--- config.mk ---
export PLATFORM = asap7
export DESIGN_NAME = mem_stage_wb
export DESIGN_NICKNAME = d
export VERILOG_FILES = /design/src/rtl/mem_pkg.sv /design/src/rtl/mem_align.sv /design/src/rtl/mem_stage_wb.sv
export SDC_FILE = /design/constraint.sdc
export NUM_CORES = 1
export LEC_CHECK = 0
export ABC_AREA = 1
export BUFFER_PORTS_ARGS = -buffer_cell BUFx2_ASAP7_75t_R
export CAP_MARGIN = 10
export CORE_ASPECT_RATIO = 0.9
export CORE_MARGIN = 0.5
export CORE_UTILIZATION = 35
export CORNER = TC
export CTS_BUF_LIST = BUFx8_ASAP7_75t_R
export DETAILED_ROUTE_END_ITERATION = 8
export PLACE_DENSITY = 0.69
export SYNTH_ARGS = -nofsm -noshare
export SYNTH_HDL_FRONTEND = slang
export SYNTH_SLANG_ARGS = --single-unit
--- constraint.sdc ---
# times in ps, capacitances in fF
create_clock -name clk -period 370 [get_ports clk]
set_clock_uncertainty 15 [all_clocks]
set_input_delay 18.5 -clock clk [delete_from_list [all_inputs] [get_ports clk]]
set_output_delay 18.5 -clock clk [all_outputs]
set_load 0.5 [all_outputs]
--- src/rtl/mem_pkg.sv ---
// mem_pkg
// Shared definitions for the MEM stage / MEM-WB register slice:
//   - mem_state_e   : D-cache handshake FSM states (IDLE, WAIT, HOLD)
//   - F3_*          : funct3 encodings for load/store size and sign
//   - WB_*          : bit positions inside the WB control bundle
//   - is_misaligned : alignment test used by the optional check
//                     (MEM_MISALIGN_CHECK_EN)
package mem_pkg;

  typedef enum logic [1:0] {
    IDLE = 2'd0,
    WAIT = 2'd1,
    HOLD = 2'd2
  } mem_state_e;

  localparam logic [2:0] F3_B  = 3'b000;
  localparam logic [2:0] F3_H  = 3'b001;
  localparam logic [2:0] F3_W  = 3'b010;
  localparam logic [2:0] F3_BU = 3'b100;
  localparam logic [2:0] F3_HU = 3'b101;

  localparam int WB_REG_WRITE  = 0;
  localparam int WB_MEM_TO_REG = 1;
  localparam int WB_PC_TO_REG  = 2;

  // Halfwords need an even offset, words need offset zero.
  function automatic logic is_misaligned(input logic [2:0] funct3,
                                         input logic [1:0] off);
    logic bad;
    bad = 1'b0;
    case (funct3)
      F3_H, F3_HU: bad = off[0];
      F3_W:        bad = (off != 2'b00);
      default:     bad = 1'b0;
    endcase
    return bad;
  endfunction

endpackage

--- src/rtl/mem_align.sv ---
// mem_align
// Purely combinational byte-lane logic for the MEM stage.
// Store side: builds byte strobes and replicates store data onto every
// lane so the cache only needs the strobes to pick the right bytes.
// Load side: extracts a byte/half/word from the returned cache word and
// sign- or zero-extends it.
// Ports:
//   st_funct3, st_off, st_data -> st_wstrb, st_wdata
//   ld_funct3, ld_off, ld_rdata -> ld_data
module mem_align
  import mem_pkg::*;
#(
  parameter int DATA_W = 32,
  parameter int STRB_W = DATA_W / 8
) (
  input  logic [2:0]        st_funct3,
  input  logic [1:0]        st_off,
  input  logic [DATA_W-1:0] st_data,
  output logic [STRB_W-1:0] st_wstrb,
  output logic [DATA_W-1:0] st_wdata,
  input  logic [2:0]        ld_funct3,
  input  logic [1:0]        ld_off,
  input  logic [DATA_W-1:0] ld_rdata,
  output logic [DATA_W-1:0] ld_data
);

  logic [7:0]  ld_byte;
  logic [15:0] ld_half;

  // Store strobes/data. Halfword ignores off[0], word ignores off.
  always_comb begin
    st_wstrb = '1;
    st_wdata = st_data;
    case (st_funct3)
      F3_B: begin
        st_wstrb = STRB_W'(1) << st_off;
        st_wdata = {STRB_W{st_data[7:0]}};
      end
      F3_H: begin
        st_wstrb = st_off[1] ? STRB_W'(4'b1100) : STRB_W'(4'b0011);
        st_wdata = {(STRB_W/2){st_data[15:0]}};
      end
      default: begin
        st_wstrb = '1;
        st_wdata = st_data;
      end
    endcase
  end

  // Load lane selection and extension.
  always_comb begin
    ld_byte = ld_rdata[{ld_off, 3'b000} +: 8];
    ld_half = ld_off[1] ? ld_rdata[31:16] : ld_rdata[15:0];
    ld_data = ld_rdata;
    case (ld_funct3)
      F3_B:    ld_data = {{(DATA_W-8){ld_byte[7]}}, ld_byte};
      F3_BU:   ld_data = {{(DATA_W-8){1'b0}}, ld_byte};
      F3_H:    ld_data = {{(DATA_W-16){ld_half[15]}}, ld_half};
      F3_HU:   ld_data = {{(DATA_W-16){1'b0}}, ld_half};
      default: ld_data = ld_rdata;
    endcase
  end

endmodule

--- src/rtl/mem_stage_wb.sv ---
// mem_stage_wb
// MEM-stage load/store unit fused with the MEM/WB pipeline register.
// Runs the D-cache request/response handshake, raises Dstall while a
// memory op is outstanding, aligns/extends load data and registers the
// write-back bundle.
// Ports:
//   clk, rst (async, active-low)
//   EXE/MEM inputs : PC_added_MEM, write_addr_MEM, alu_result_MEM,
//                    D_address, Read_data_2_MEM, funct3_MEM, Dcache_en,
//                    Dcache_write, WB_ctr_EXE_MEM
//   global holds   : Istall, wfi_stall
//   D-cache        : Dcache_rdata, Dcache_valid in; Dcache_req, Dcache_we,
//                    Dcache_addr, Dcache_wdata, Dcache_wstrb out
//   pipeline       : Dstall (combinational)
//   MEM/WB         : WB_data, write_addr_WB, reg_write_WB
// Optional: define MEM_MISALIGN_CHECK_EN to add misalign_err and suppress
// misaligned accesses instead of silently aligning them.
module mem_stage_wb
  import mem_pkg::*;
#(
  parameter int DATA_W = 32,
  parameter int STRB_W = DATA_W / 8
) (
  input  logic              clk,
  input  logic              rst,
  input  logic [DATA_W-1:0] PC_added_MEM,
  input  logic [4:0]        write_addr_MEM,
  input  logic [DATA_W-1:0] alu_result_MEM,
  input  logic [DATA_W-1:0] D_address,
  input  logic [DATA_W-1:0] Read_data_2_MEM,
  input  logic [2:0]        funct3_MEM,
  input  logic              Dcache_en,
  input  logic              Dcache_write,
  input  logic [2:0]        WB_ctr_EXE_MEM,
  input  logic              Istall,
  input  logic              wfi_stall,
  input  logic [DATA_W-1:0] Dcache_rdata,
  input  logic              Dcache_valid,
  output logic              Dcache_req,
  output logic              Dcache_we,
  output logic [DATA_W-1:0] Dcache_addr,
  output logic [DATA_W-1:0] Dcache_wdata,
  output logic [STRB_W-1:0] Dcache_wstrb,
  output logic              Dstall,
  output logic [DATA_W-1:0] WB_data,
  output logic [4:0]        write_addr_WB,
`ifdef MEM_MISALIGN_CHECK_EN
  output logic              misalign_err,
`endif
  output logic              reg_write_WB
);

  mem_state_e state_q, state_d;

  logic [DATA_W-1:0] addr_q, addr_d;
  logic [DATA_W-1:0] wdata_q, wdata_d;
  logic [STRB_W-1:0] wstrb_q, wstrb_d;
  logic              we_q, we_d;
  logic [2:0]        funct3_q, funct3_d;
  logic [1:0]        off_q, off_d;
  logic              req_q, req_d;
  logic [DATA_W-1:0] rdata_q, rdata_d;
  logic [DATA_W-1:0] wb_data_q, wb_data_d;
  logic [4:0]        wb_addr_q, wb_addr_d;
  logic              wb_we_q, wb_we_d;

  logic              hold_global;
  logic              misaligned;
  logic              access_start;
  logic              wb_update;
  logic [STRB_W-1:0] st_wstrb;
  logic [DATA_W-1:0] st_wdata;
  logic [DATA_W-1:0] ld_ext;
  logic [DATA_W-1:0] load_data;

  assign hold_global = Istall | wfi_stall;

`ifdef MEM_MISALIGN_CHECK_EN
  logic misalign_q, misalign_d;
  assign misaligned = Dcache_en & is_misaligned(funct3_MEM, D_address[1:0]);
  assign misalign_err = misalign_q;
`else
  assign misaligned = 1'b0;
`endif

  // A memory op only enters the handshake when it is not being suppressed.
  assign access_start = Dcache_en & ~misaligned;

  // Store side aligns the live EXE/MEM op; load side uses the latched
  // size/offset because the response arrives cycles later.
  mem_align #(
    .DATA_W(DATA_W),
    .STRB_W(STRB_W)
  ) u_align (
    .st_funct3 (funct3_MEM),
    .st_off    (D_address[1:0]),
    .st_data   (Read_data_2_MEM),
    .st_wstrb  (st_wstrb),
    .st_wdata  (st_wdata),
    .ld_funct3 (funct3_q),
    .ld_off    (off_q),
    .ld_rdata  (Dcache_rdata),
    .ld_data   (ld_ext)
  );

  // State register.
  always_ff @(posedge clk or negedge rst) begin
    if (!rst) begin
      state_q <= IDLE;
    end else begin
      state_q <= state_d;
    end
  end

  // Next-state and request-latch logic. The request pulses for exactly
  // one cycle: req_d only rises on the IDLE->WAIT transition.
  always_comb begin
    state_d  = state_q;
    addr_d   = addr_q;
    wdata_d  = wdata_q;
    wstrb_d  = wstrb_q;
    we_d     = we_q;
    funct3_d = funct3_q;
    off_d    = off_q;
    rdata_d  = rdata_q;
    req_d    = 1'b0;
    unique case (state_q)
      IDLE: begin
        if (access_start) begin
          addr_d   = {D_address[DATA_W-1:2], 2'b00};
          wdata_d  = st_wdata;
          wstrb_d  = st_wstrb;
          we_d     = Dcache_write;
          funct3_d = funct3_MEM;
          off_d    = D_address[1:0];
          req_d    = 1'b1;
          state_d  = WAIT;
        end
      end
      WAIT: begin
        if (Dcache_valid) begin
          if (hold_global) begin
            rdata_d = ld_ext;
            state_d = HOLD;
          end else begin
            state_d = IDLE;
          end
        end
      end
      HOLD: begin
        if (!hold_global) begin
          state_d = IDLE;
        end
      end
      default: state_d = IDLE;
    endcase
  end

  // Output logic: stall generation and MEM/WB next values.
  always_comb begin
    Dstall = 1'b0;
    unique case (state_q)
      IDLE:    Dstall = access_start;
      WAIT:    Dstall = ~Dcache_valid;
      HOLD:    Dstall = 1'b0;
      default: Dstall = 1'b0;
    endcase

    load_data = (state_q == HOLD) ? rdata_q : ld_ext;
    wb_update = ~(hold_global | Dstall);

    wb_data_d = wb_data_q;
    wb_addr_d = wb_addr_q;
    wb_we_d   = wb_we_q;
    if (wb_update) begin
      if (WB_ctr_EXE_MEM[WB_PC_TO_REG]) begin
        wb_data_d = PC_added_MEM;
      end else if (WB_ctr_EXE_MEM[WB_MEM_TO_REG]) begin
        wb_data_d = load_data;
      end else begin
        wb_data_d = alu_result_MEM;
      end
      wb_addr_d = write_addr_MEM;
      wb_we_d   = WB_ctr_EXE_MEM[WB_REG_WRITE] & ~misaligned;
    end
  end

`ifdef MEM_MISALIGN_CHECK_EN
  // Error flag travels with the rest of the MEM/WB bundle.
  always_comb begin
    misalign_d = misalign_q;
    if (wb_update) begin
      misalign_d = misaligned;
    end
  end

  always_ff @(posedge clk or negedge rst) begin
    if (!rst) begin
      misalign_q <= 1'b0;
    end else begin
      misalign_q <= misalign_d;
    end
  end
`endif

  // Datapath registers: request latch, held load data and MEM/WB bundle.
  always_ff @(posedge clk or negedge rst) begin
    if (!rst) begin
      addr_q    <= '0;
      wdata_q   <= '0;
      wstrb_q   <= '0;
      we_q      <= 1'b0;
      funct3_q  <= 3'b000;
      off_q     <= 2'b00;
      req_q     <= 1'b0;
      rdata_q   <= '0;
      wb_data_q <= '0;
      wb_addr_q <= '0;
      wb_we_q   <= 1'b0;
    end else begin
      addr_q    <= addr_d;
      wdata_q   <= wdata_d;
      wstrb_q   <= wstrb_d;
      we_q      <= we_d;
      funct3_q  <= funct3_d;
      off_q     <= off_d;
      req_q     <= req_d;
      rdata_q   <= rdata_d;
      wb_data_q <= wb_data_d;
      wb_addr_q <= wb_addr_d;
      wb_we_q   <= wb_we_d;
    end
  end

  assign Dcache_req    = req_q;
  assign Dcache_we     = we_q;
  assign Dcache_addr   = addr_q;
  assign Dcache_wdata  = wdata_q;
  assign Dcache_wstrb  = wstrb_q;
  assign WB_data       = wb_data_q;
  assign write_addr_WB = wb_addr_q;
  assign reg_write_WB  = wb_we_q;

endmodule

==> results.py <==
metrics = {
    "outcome": {
        "run_status": "finished clean",
    },
    "placement": {
        "dpl.cell_count": 1448,
        "gp_congestion": 0.587,
        "hpwlAfterDp_um": 2510,
        "place_area_um2": 155,
        "io_buffers": 284,
    },
    "global_route": {
        "gr-usage-m2_pct": 24.7,
        "grt_use_m3_pct": 21.7,
        "grt_pass1_vias": 11041,
        "grt_max_degree": 49,
        "grt-ovfl-total": 0,
        "grt_first_pass_wirelength_um": 5560,
        "use_m4_pct": 4.61,
        "busiest_layer": "M2",
        "global_route.usage.total_pct": 11.0,
    },
    "sta": {
        "hold_violations": 0,
        "fin_crit_ps": 366,
        "timing.final.crit_share_pct": 99.0,
        "setup_viol": 0,
        "timing.setup.tns_ps": 0,
        "slew_headroom_pct": 43.0,
        "max_freq_mhz": 2730,
        "rsz0062_at_grt": "false",
        "worstMarginPinSlew_ps": 182,
        "finalMaxSlewViolations": 0,
    },
    "layout": {
        "drive_above_1_share_pct": 48.4,
        "instances_no_fill": 1910,
        "nNetsFinal": 1944,
        "num_antenna_cells": 0,
        "postLayoutCellArea_um2": 191,
        "syn_to_final_growth_pct": 50.6,
    },
    "synthesis": {
        "synth_flop_cell": "DFFASRHQNx1",
        "yosysWarnings": 1,
        "yosysMostFrequentCell": "DFFASRHQNx1",
        "synth_top_area_share_pct": 43.4,
        "yosys_register_bits": 145,
        "synth_cell_types": 25,
        "synthTopCellsByArea": "DFFASRHQNx1, OAI21x1, AO21x1, AOI21x1, NAND2x1",
        "synthesis.area_um2": 127,
        "synth-seq-area-share_pct": 43.4,
        "syn_inst": 926,
        "synth_top_area_cell": "DFFASRHQNx1",
        "async_flop_share_pct": 100,
        "avgSynthCellArea_um2": 0.137,
        "netlist_top_cells_count": "DFFASRHQNx1, INVx1, AO21x1, OAI21x1, NAND2x1",
    },
    "clocking": {
        "numClockSinks": 145,
        "ctsHoldBuffers": 300,
        "worstSkewPairLatency_ps": 67,
        "path_clk_slew_ps": 18,
        "clockRootBuffer": "BUFx8",
        "cts_max_path_buffers": 2,
        "cts_buffers": 17,
        "htree_levels": 4,
        "cts_tree": "built",
        "cts_resized": 0,
        "cts_setup_buffers": 0,
    },
    "route": {
        "wl_m3_um": 1870,
        "avgRoutedWirePerCell_um": 1.97,
        "m4_length_um": 499,
        "wl_m2_um": 1300,
        "dr.pass1.iters": 4,
        "via_count": 12015,
        "wirelength_um": 3770,
        "ant_nets": 0,
        "viasPerCell": 6.29,
        "drt_first_iter_violations": 189,
        "drc": 0,
    },
    "setup_path": {
        "cp_max_fo": 43,
        "arrival_ps": 399,
        "cp-end-kind": "register",
        "worst-setup-path-type": "reg -> reg",
        "critical_path_required_ps": 403,
        "start_kind": "register",
    },
    "power_and_ir_drop": {
        "vdd_drop_max_v": 0.00411,
        "powerDensity_nw_per_um2": 15200,
        "p_int_mw": 1.76,
        "clock_power_share_pct": 12.7,
        "p_switching_mw": 1.14,
        "p_comb_share_pct": 55.9,
        "p_seq_share_pct": 31.3,
        "sw_frac_of_total_pct": 39.2,
        "p_leak_nw": 135,
    },
    "die": {
        "die_area_um2": 401,
        "die_h_um": 19.0,
        "initial_utilization_pct": 35.6,
        "core_um2": 356,
        "chipWidth_um": 21.1,
        "rows": 66,
        "ioPinCount": 287,
    },
    "worst_hold_path": {
        "hold_path_class": "in -> reg",
    },
    "job": {
        "max_cap_viol_count": 0,
    },
}
logic make-up after synthesis:
family / after synthesis / share of synthesized area [%]
buf+inv: 207 / 9.07
compound gates: 372 / 31.8
flops: 145 / 43.4
other cells: 2 / 0.0691
simple gates: 200 / 15.7
cells in the final DEF (no fill, tap or decap), drive strengths merged:
master / count
AO221: 4
TIELO: 2
AOI21: 74
NAND2: 84
TIEHI: 145
AOI22: 32
OA21: 28
AO21: 129
NAND3: 29
OAI21: 105
OR3: 3
AND3: 1
NOR2: 33
INV: 156
AND2: 50
DFFASRHQN: 145
BUF: 758
critical path: stages, from the launching register on:
cell and delay (ps):
DFFASRHQNx1 66, INVx1 20, OR3x1 36, NAND2x2 18
NOR2x2 17, BUFx6f 32, OAI21x1 29, BUFx2 29
OAI21x1 14, BUFx2 20
worst paths after layout:
kind	slack [ps]	endpoint	cells after the start	from
setup reg to reg	4	WB_data[11]$_DFFE_PN0N_	9	state_q[0]$_DFFE_PN0P_
max in group asynchronous	249	WB_data[22]$_DFFE_PN0N_	5	rst
hold reg to reg	43	rdata_q[20]$_DFFE_PN0P_	1	rdata_q[20]$_DFFE_PN0P_
hold / removal	0.8	rdata_q[7]$_DFFE_PN0P_	5	Dcache_rdata[7]
min in group asynchronous	14	Dcache_wdata[10]$_DFFE_PN0P_	5	rst
setup / recovery	4	WB_data[11]$_DFFE_PN0N_	9	state_q[0]$_DFFE_PN0P_
sequential cells by signal (all words and copies together) (netlist names):
signal         cells
Dcache_addr       30
Dcache_req         1
Dcache_wdata      32
Dcache_we          1
Dcache_wstrb       4
WB_data           32
funct3_q           3
off_q              2
rdata_q           32
reg_write_WB       1
state_q            2
write_addr_WB      5
metrics by stage:
stage	power (mW)	hold slack [ps]	worst slack, ps	utilization, %
CTS	2.84	-38.8	35.8	50.9
global route	3.01	-0.152	0.178	53.6
floorplan	1.94	-17.7	76.2	-
global placement	2.26	25.3	59.2	43.6
finish	2.90	0.816	3.62	53.6
detailed placement	2.27	25.3	52.0	43.6
power by group through the flow:
stage	Clock (mW)	Combinational [mW]	Sequential, mW
floorplan	0	1.04	0.901
global placement	0	1.35	0.916
detailed placement	0	1.36	0.919
CTS	0.373	1.56	0.909
global route	0.387	1.70	0.922
finish	0.370	1.62	0.910
layer usage:
metal / share of wire, % / up-vias
M1: - / 4557
M2: 35 / 6409
M3: 50 / 920
M4: 13 / 129
M5: 2.5 / 0
M6: 0 / 0
M7: 0 / -
cell type report:
type | instances | area (um2)
Fill cell | 1654 | 165
Multi-Input combinational cell | 572 | 60.1
Sequential cell | 145 | 55.0
Timing Repair Buffer | 740 | 54.7
Tie cell | 147 | 6.43
Inverter | 143 | 6.40
Tap cell | 132 | 3.85
Clock buffer | 18 | 3.15
Clock inverter | 13 | 1.08
Power figures use the tool's default switching activity.
